[config.mk]
export PLATFORM = asap7
export DESIGN_NAME = pool_max
export DESIGN_NICKNAME = d
export VERILOG_FILES = /design/src/rtl/pool_max.sv
export SDC_FILE = /design/constraint.sdc
export NUM_CORES = 1
export LEC_CHECK = 0
export BUFFER_PORTS_ARGS = -buffer_cell BUFx2_ASAP7_75t_R
export CAP_MARGIN = 20
export CORE_MARGIN = 2.5
export CORE_UTILIZATION = 63
export CORNER = WC
export CTS_CLUSTER_DIAMETER = 5
export DETAILED_ROUTE_END_ITERATION = 8
export PLACE_DENSITY = 0.84
export SYNTH_ARGS = -nofsm -noshare
export SYNTH_HDL_FRONTEND = slang
export SYNTH_SLANG_ARGS = --single-unit
[constraint.sdc]
# times in ps, capacitances in fF
create_clock -name clk -period 970 [get_ports clk]
set_input_delay 194 -clock clk [delete_from_list [all_inputs] [get_ports clk]]
set_output_delay 194 -clock clk [all_outputs]
set_load 2 [all_outputs]
[src/rtl/pool_max.sv]
// Streaming 2x2 / stride-2 signed max-pool with valid/ready on both sides.
// Horizontal pair maxima of even rows are parked in a half-row line buffer.
module pool_max #(
    parameter int NUM_WIDTH = 16,
    parameter int ROW_MAX   = 64,
    parameter int ROW_WIDTH = 7
) (
    input  logic                 clk,
    input  logic                 rst_n,
    input  logic                 bypass,
    input  logic [ROW_WIDTH-1:0] cfg_row_len,
    input  logic [NUM_WIDTH-1:0] up_data,
    input  logic                 up_valid,
    output logic                 up_ready,
    output logic [NUM_WIDTH-1:0] dn_data,
    output logic                 dn_valid,
    input  logic                 dn_ready
);

    localparam int ADDR_W = (ROW_MAX > 2) ? $clog2(ROW_MAX / 2) : 1;

    typedef logic signed [NUM_WIDTH-1:0] pix_t;

    function automatic pix_t smax(input pix_t a, input pix_t b);
        return (a > b) ? a : b;
    endfunction

    // Odd lengths round down; zero or oversize lengths fall back to the maximum row.
    function automatic logic [ROW_WIDTH-1:0] decode_len(input logic [ROW_WIDTH-1:0] raw);
        logic [ROW_WIDTH-1:0] even;
        even = raw & {{(ROW_WIDTH-1){1'b1}}, 1'b0};
        if ((even == {ROW_WIDTH{1'b0}}) || (even > ROW_WIDTH'(ROW_MAX))) begin
            return ROW_WIDTH'(ROW_MAX);
        end else begin
            return even;
        end
    endfunction

    logic [ROW_WIDTH-1:0] col_r;
    logic                 row_odd_r;
    logic                 bypass_r;
    logic [ROW_WIDTH-1:0] row_len_r;
    pix_t                 hreg_r;
    pix_t                 dn_data_r;
    logic                 dn_valid_r;
    pix_t                 linebuf_r [ROW_MAX/2];

    logic                 idle_s;
    logic                 bypass_s;
    logic [ROW_WIDTH-1:0] row_len_s;
    logic                 accept_s;
    logic [ADDR_W-1:0]    lb_addr_s;
    pix_t                 lb_rdata_s;
    pix_t                 hmax_s;
    logic [ROW_WIDTH-1:0] col_nxt_s;
    logic                 row_odd_nxt_s;
    logic                 hreg_we_s;
    logic                 lb_we_s;
    logic                 load_s;
    pix_t                 dn_data_nxt_s;
    logic                 dn_valid_nxt_s;

    // While idle the live config is what gets latched, so the first pixel of a row pair already obeys it.
    assign idle_s     = (col_r == {ROW_WIDTH{1'b0}}) && !row_odd_r;
    assign bypass_s   = idle_s ? bypass : bypass_r;
    assign row_len_s  = idle_s ? decode_len(cfg_row_len) : row_len_r;

    assign up_ready   = !dn_valid_r || dn_ready;
    assign accept_s   = up_valid && up_ready;
    assign lb_addr_s  = col_r[ADDR_W:1];
    assign lb_rdata_s = linebuf_r[lb_addr_s];
    assign hmax_s     = smax(hreg_r, up_data);
    assign dn_data    = dn_data_r;
    assign dn_valid   = dn_valid_r;

    // Next-state for the position counters, pair register, line buffer write and output register.
    always_comb begin
        col_nxt_s     = col_r;
        row_odd_nxt_s = row_odd_r;
        hreg_we_s     = 1'b0;
        lb_we_s       = 1'b0;
        load_s        = 1'b0;
        dn_data_nxt_s = dn_data_r;
        if (accept_s) begin
            if (col_r == (row_len_s - ROW_WIDTH'(1))) begin
                col_nxt_s     = {ROW_WIDTH{1'b0}};
                row_odd_nxt_s = !row_odd_r;
            end else begin
                col_nxt_s     = col_r + ROW_WIDTH'(1);
            end
            if (bypass_s) begin
                load_s        = 1'b1;
                dn_data_nxt_s = up_data;
            end else if (!col_r[0]) begin
                hreg_we_s     = 1'b1;
            end else if (!row_odd_r) begin
                lb_we_s       = 1'b1;
            end else begin
                load_s        = 1'b1;
                dn_data_nxt_s = smax(hmax_s, lb_rdata_s);
            end
        end else begin
            col_nxt_s     = col_r;
        end
        if (load_s) begin
            dn_valid_nxt_s = 1'b1;
        end else begin
            dn_valid_nxt_s = dn_valid_r && !dn_ready;
        end
    end

    // Control, config latch and output registers with synchronous reset.
    always_ff @(posedge clk) begin
        if (!rst_n) begin
            col_r      <= {ROW_WIDTH{1'b0}};
            row_odd_r  <= 1'b0;
            bypass_r   <= 1'b0;
            row_len_r  <= ROW_WIDTH'(ROW_MAX);
            hreg_r     <= {NUM_WIDTH{1'b0}};
            dn_data_r  <= {NUM_WIDTH{1'b0}};
            dn_valid_r <= 1'b0;
        end else begin
            col_r      <= col_nxt_s;
            row_odd_r  <= row_odd_nxt_s;
            dn_data_r  <= dn_data_nxt_s;
            dn_valid_r <= dn_valid_nxt_s;
            if (idle_s) begin
                bypass_r  <= bypass;
                row_len_r <= decode_len(cfg_row_len);
            end
            if (hreg_we_s) begin
                hreg_r <= up_data;
            end
        end
    end

    // Line buffer storage; contents are don't-care after reset.
    always_ff @(posedge clk) begin
        if (rst_n && lb_we_s) begin
            linebuf_r[lb_addr_s] <= hmax_s;
        end
    end

endmodule
======== After elaboration in Yosys (flattened, before gate mapping) ========
Memories as Yosys holds them, arrays and structs flattened. A register that Yosys moved wholly into a read port is not among the register bits.
Cells that the tools add are included.
word-level totals
  register bits ........................... 49
  bits in latches ......................... 0
  RAM bits ................................ 512
  memory bits (read-only) ................. 0
  input bits .............................. 28
  output and inout port bits .............. 18
  logic and storage cells ................. 54
  memories kept ........................... 1
memories
  memory     depth  bits a word  read ports  clocked after Yosys merged registers in  write ports  line  RTL
  linebuf_r  32     16           1           1                                        1            46    pix_t linebuf_r [ROW_MAX/2];
cells by class
  add/sub/neg operators ................... 2
  $mul .................................... 0
  div/mod/pow operators ................... 0
  $lt $le $gt $ge ......................... 3
  equality and inequality tests ........... 1
  shift-type cells ........................ 0
  muxes and demuxes ....................... 25
  bitwise operators ....................... 0
  reductions and logical operators ........ 15
operators with widths
  kind                                                                 count
  16-bit two-way mux                                                   5
  16-bit greater-than comparator                                       2
  7-bit two-way mux                                                    3
  1-bit two-way mux                                                    15
  7-bit logical NOT                                                    2
  5-bit two-way mux                                                    2
  7-bit by 1-bit adder with 7-bit output (second input constant)       1
  7-bit equality test                                                  1
  7-bit greater-than comparator (second input constant)                1
  7-bit by 1-bit subtractor with 7-bit output (second input constant)  1
  1-bit logical AND                                                    4
  2-bit nonzero test                                                   2
  1-bit logical NOT                                                    3
  3-bit AND reduction                                                  1
  1-bit logical OR                                                     2
  2-bit AND reduction                                                  1

======== Logic depth before layout (Yosys ltp) ========
  depth after elaboration ................. 9
  gate-level depth with buffers ........... 17

======== Worst setup path before layout ========
Ideal clock, no wire load.
  kind .................................... input-to-reg
  start ................................... in up_data[10]
  end ..................................... reg dn_data_r[4] (netlist: dn_data[4])
  data arrival time ....................... 868.3 ps
  path slack .............................. 72.9 ps
  cell stages on the path ................. 13
  buffers on the path ..................... 1
  cells stage by stage .................... XOR2x2 > AND5x1 > OA211x2 > AO221x2 > AND3x1 > AO21x1 > XNOR2x2 > OR5x1 > OR5x1 > OAI21x1 > BUFx3 > AND5x1 > AO211x2
on the way
  cells in the longest elaborated chain, start to end .. 7
ends and longest elaborated chain
  what                            line  RTL
  start: declaration              12    input logic [NUM_WIDTH-1:0] up_data,
  16-bit greater-than comparator  25    return (a > b) ? a : b;
  16-bit two-way mux (*)          25
  16-bit greater-than comparator  25
  16-bit two-way mux (*)          25
  16-bit two-way mux (*)          96    end else if (!row_odd_r) begin
  16-bit two-way mux (*)          94    end else if (!col_r[0]) begin
  16-bit two-way mux (*)          91    if (bypass_s) begin
  end signal: assignment          120   dn_data_r <= {NUM_WIDTH{1'b0}};
  end signal: assignment          125   dn_data_r <= dn_data_nxt_s;
  end: declaration                44    pix_t dn_data_r;
Mark *: on every way between the ends. The rest lies on a longest branch, timed or not. The select of a mux whose other input is x is not followed.
A chain may end at the register's enable or synchronous reset.

==> impl_results.md <==
- Tot GR Track Use: 11.1%
- Worst Path Arrival: 1074 ps
- Unrepaired setup endpoints after global routing: false
- WL final: 8.56 mm
- Reg-to-reg endpoint: dn_data[11]
- TritonCTS buffer count: 67
- Area growth, synth to finish: 7.02%
- Share of cells above drive strength 1: 21.2%
- Design Area, Final: 427 µm²
- Critical Path End Type: flip-flop
- Row count: 92
- Data required, critical path: between 1000 and 1500 ps
- R2r worst-path depth: 12
- Net Count, Synth: 3157
- DRC: 0
- Final hold violations: 0
- Core area: 624 µm²
- Max Freq: roughly 1100 MHz
- Worst Max-Slew Pin Slew: 268 ps
- Global-route wire length before repair: about 13 mm
- Routed vias: 27400
- Depth of the worst hold-timing path: 2
- Crit share post-route: 97.8%
- Status: finished clean
- Grt total ovfl: 0
- Clock Sinks: around 570
- Clock H-tree levels: 3
- N_diodes: 0
- PortBufs: 44
- Post-synth ARST share: 0%
- Iteration-0 DRC Markers: 753
- Worst-path clk slew: roughly 17 ps
- Die Span Y: approximately 30 µm
- Synth Flop Type: DFFHQNx1
- Dpl ws: -18.6 ps
- Min cycle time layout: 949 ps
- DP Area: ~390 µm²
- CTS tree: built
- Mapped Area: approximately 400 µm²
- Final Setup Violations: 0
- Seq cells post-synth: about 570
- Fin nets: 3084
- Min-delay src: row_len_r[6]
- Cells after Synth: 3129
- Worst hold endpoint: row_len_r[6]
- VDD IR max: 0.00187 V
- Final Skew: 13.7 ps
- Pin count of the biggest net entering global routing: between 60 and 70
- CP max stage delay: 143 ps
- Relative slew slack: 16.3%
- GP Congestion: 0.593
- Pwr Density: 3830 nW/µm²
- First-pass DRT Iterations: 6
- Syn_area_per_cell: 0.128 µm²
- Routed len/inst: 2.56 µm
- Synth cell types: between 40 and 50
- Hold crit path type: reg2reg
- CTS hold repair buffers: 0
- Number of fillers in the final layout: 2823
- Overall power: 1.64 mW
- Pleak: 5420 nW
- DPL Wire Length: 5.39 mm
- Reg2Reg Setup Slack: between 20 and 25 ps
- CP Cell Sequence: BUFx8 -> OA211x2 -> OR4x1 -> AO22x1 -> AO221x1 -> AND2x2 -> OR5x1 -> OR5x1 -> OA33x2 -> BUFx3 -> AND5x1 -> AO211x2
- Slowest-stage cell, CP: DFFHQNx3
- Die area: about 910 µm²
- Synthesis warning total: 1
- Slew Viols, Final: 0
- Crit start category: flip-flop
- Finished Core Util: 68.5%
- Num ports: 46
- Number of global-route vias before repair: 24700
- Initial Utilization: between 60% and 70%
- Max-cap violations: 0
- Final critical-path setup slack: roughly 21 ps
- Peak fanout along the critical path: 56
- Die width: 30.2 µm
- WS Path Type: reg2reg
- CTS root buf: BUFx8
- Sequential share of the synthesized area: about two fifths
- Crit path top cell by count: OR5x1
- DR vias/cell: 8.20
- Worst-case clock buffer depth: 3
- Routed Antenna Nets: 0
- Worst skew pair latency: about 140 ps
- Setup TNS: 0 ps
placed cells by master, fill, tap and decap left out, types with 34 or more instances in the layout:
master,n
OA21x2,35
AND2x2,58
AND3x1,62
OR4x1,34
AO33x2,45
BUFx16f,61
NAND2x1,354
OA211x2,164
INVx1,194
BUFx2,103
NOR2x1,525
AO21x1,568
DFFHQNx1,564
registers in the layout, summed over array words and instances (netlist names), named ones only:
| register | cells |
|---|---|
| bypass_r | 1 |
| col_r | 7 |
| dn_data | 16 |
| dn_valid | 1 |
| hreg_r | 16 |
| linebuf_r | 512 |
| row_len_r | 7 |
| row_odd_r | 1 |
Yosys cell counts, types with 10 or more instances:
cell type | number | area (µm²)
BUFx4f | 10 | 1.17
XNOR2x2 | 17 | 2.73
AOI21x1 | 24 | 2.80
XOR2x2 | 14 | 2.25
OR4x1 | 34 | 3.47
OR3x1 | 22 | 1.92
AO33x2 | 45 | 6.56
BUFx6f | 11 | 1.60
AND3x1 | 62 | 5.42
DFFHQNx1 | 566 | 165
AO211x2 | 19 | 4.43
OR2x2 | 25 | 2.19
AO22x1 | 12 | 1.57
AND4x1 | 11 | 1.12
AO221x1 | 19 | 2.77
OA21x2 | 35 | 3.57
OAI21x1 | 19 | 2.22
NAND2x1 | 354 | 31.0
NOR2x1 | 525 | 45.9
INVx1 | 194 | 8.49
AND5x1 | 19 | 2.22
BUFx2 | 224 | 16.3
BUFx3 | 28 | 2.45
OA211x2 | 164 | 19.1
AND2x2 | 58 | 5.07
AO21x1 | 568 | 49.7
cells by family (layout without fill, tap and decap cells):
kind of cell,Yosys count,after routing,synth area share (%)
flip-flops,566,566,41.4
adder cells (fa/ha/maj),6,6,0.197
AO/OA/AOI/OAI,920,920,23.9
buffers and inverters,475,457,7.92
XOR/XNOR,40,40,1.64
AND/OR/NAND/NOR,1122,1122,25.0
through the flow:
step / instances / hold WS (ps)
after floorplan: 3129 / 94.6
after CTS: 3341 / 98.9
after detailed placement: 3217 / 99.0
after global routing: 3342 / 101
final: 3342 / 98.4
after global placement: 3217 / 98.5
cell type report:
cell class | instances | area, µm² | share of cell area, %
clock buffer | 90 | 26.1 | 6.11
clock inverter | 34 | 6.39 | 1.50
inverter | 197 | 8.84 | 2.07
multi-input combinational | 2088 | 203 | 47.4
sequential | 566 | 165 | 38.6
tap | 231 | 6.74 | 1.58
timing repair buffer | 136 | 11.5 | 2.69
layer usage:
metal | vias to the layer above | routed length [µm] | GRT usage [%]
M1 | 10400 | - | -
M2 | 14900 | 2930 | 25.7
M3 | 1952 | 4250 | 23.2
M4 | 181 | 1130 | 2.48
M5 | 0 | 236 | 2.28
M6 | 0 | 0 | 0
M7 | - | 0 | 0
critical path, delay by kind of cell (launching register included):
| kind | cells | cell delay [ps] |
|---|---|---|
| flip-flops | 1 | 143 |
| buffers and inverters | 2 | 137 |
| AND/OR/NAND/NOR | 5 | 304 |
| AO/OA/AOI/OAI | 5 | 319 |
worst max-delay path by stage:
stage | endpoint | slack, ps | cells after the start
after floorplan | dn_data[4] | 73 | 13
after global placement | dn_data[3] | -12 | 13
after detailed placement | dn_data[5] | -19 | 13
after CTS | dn_data[11] | 6 | 13
after global routing | dn_data[14] | 7 | 12
final | dn_data[11] | 21 | 12
power breakdown:
| group | switching, mW | internal (mW) |
|---|---|---|
| combinational | 0.172 | 0.126 |
| clock | 0.264 | 0.465 |
| sequential | 0.0169 | 0.586 |
timing repair:
action / in CTS / in global routing
setup endpoints to repair: 0 / 15
hold endpoints to repair: 0 / 0
setup buffers: 0 / 1
resized for setup: 0 / 4
Note: power is estimated with default switching activity, not from simulation.
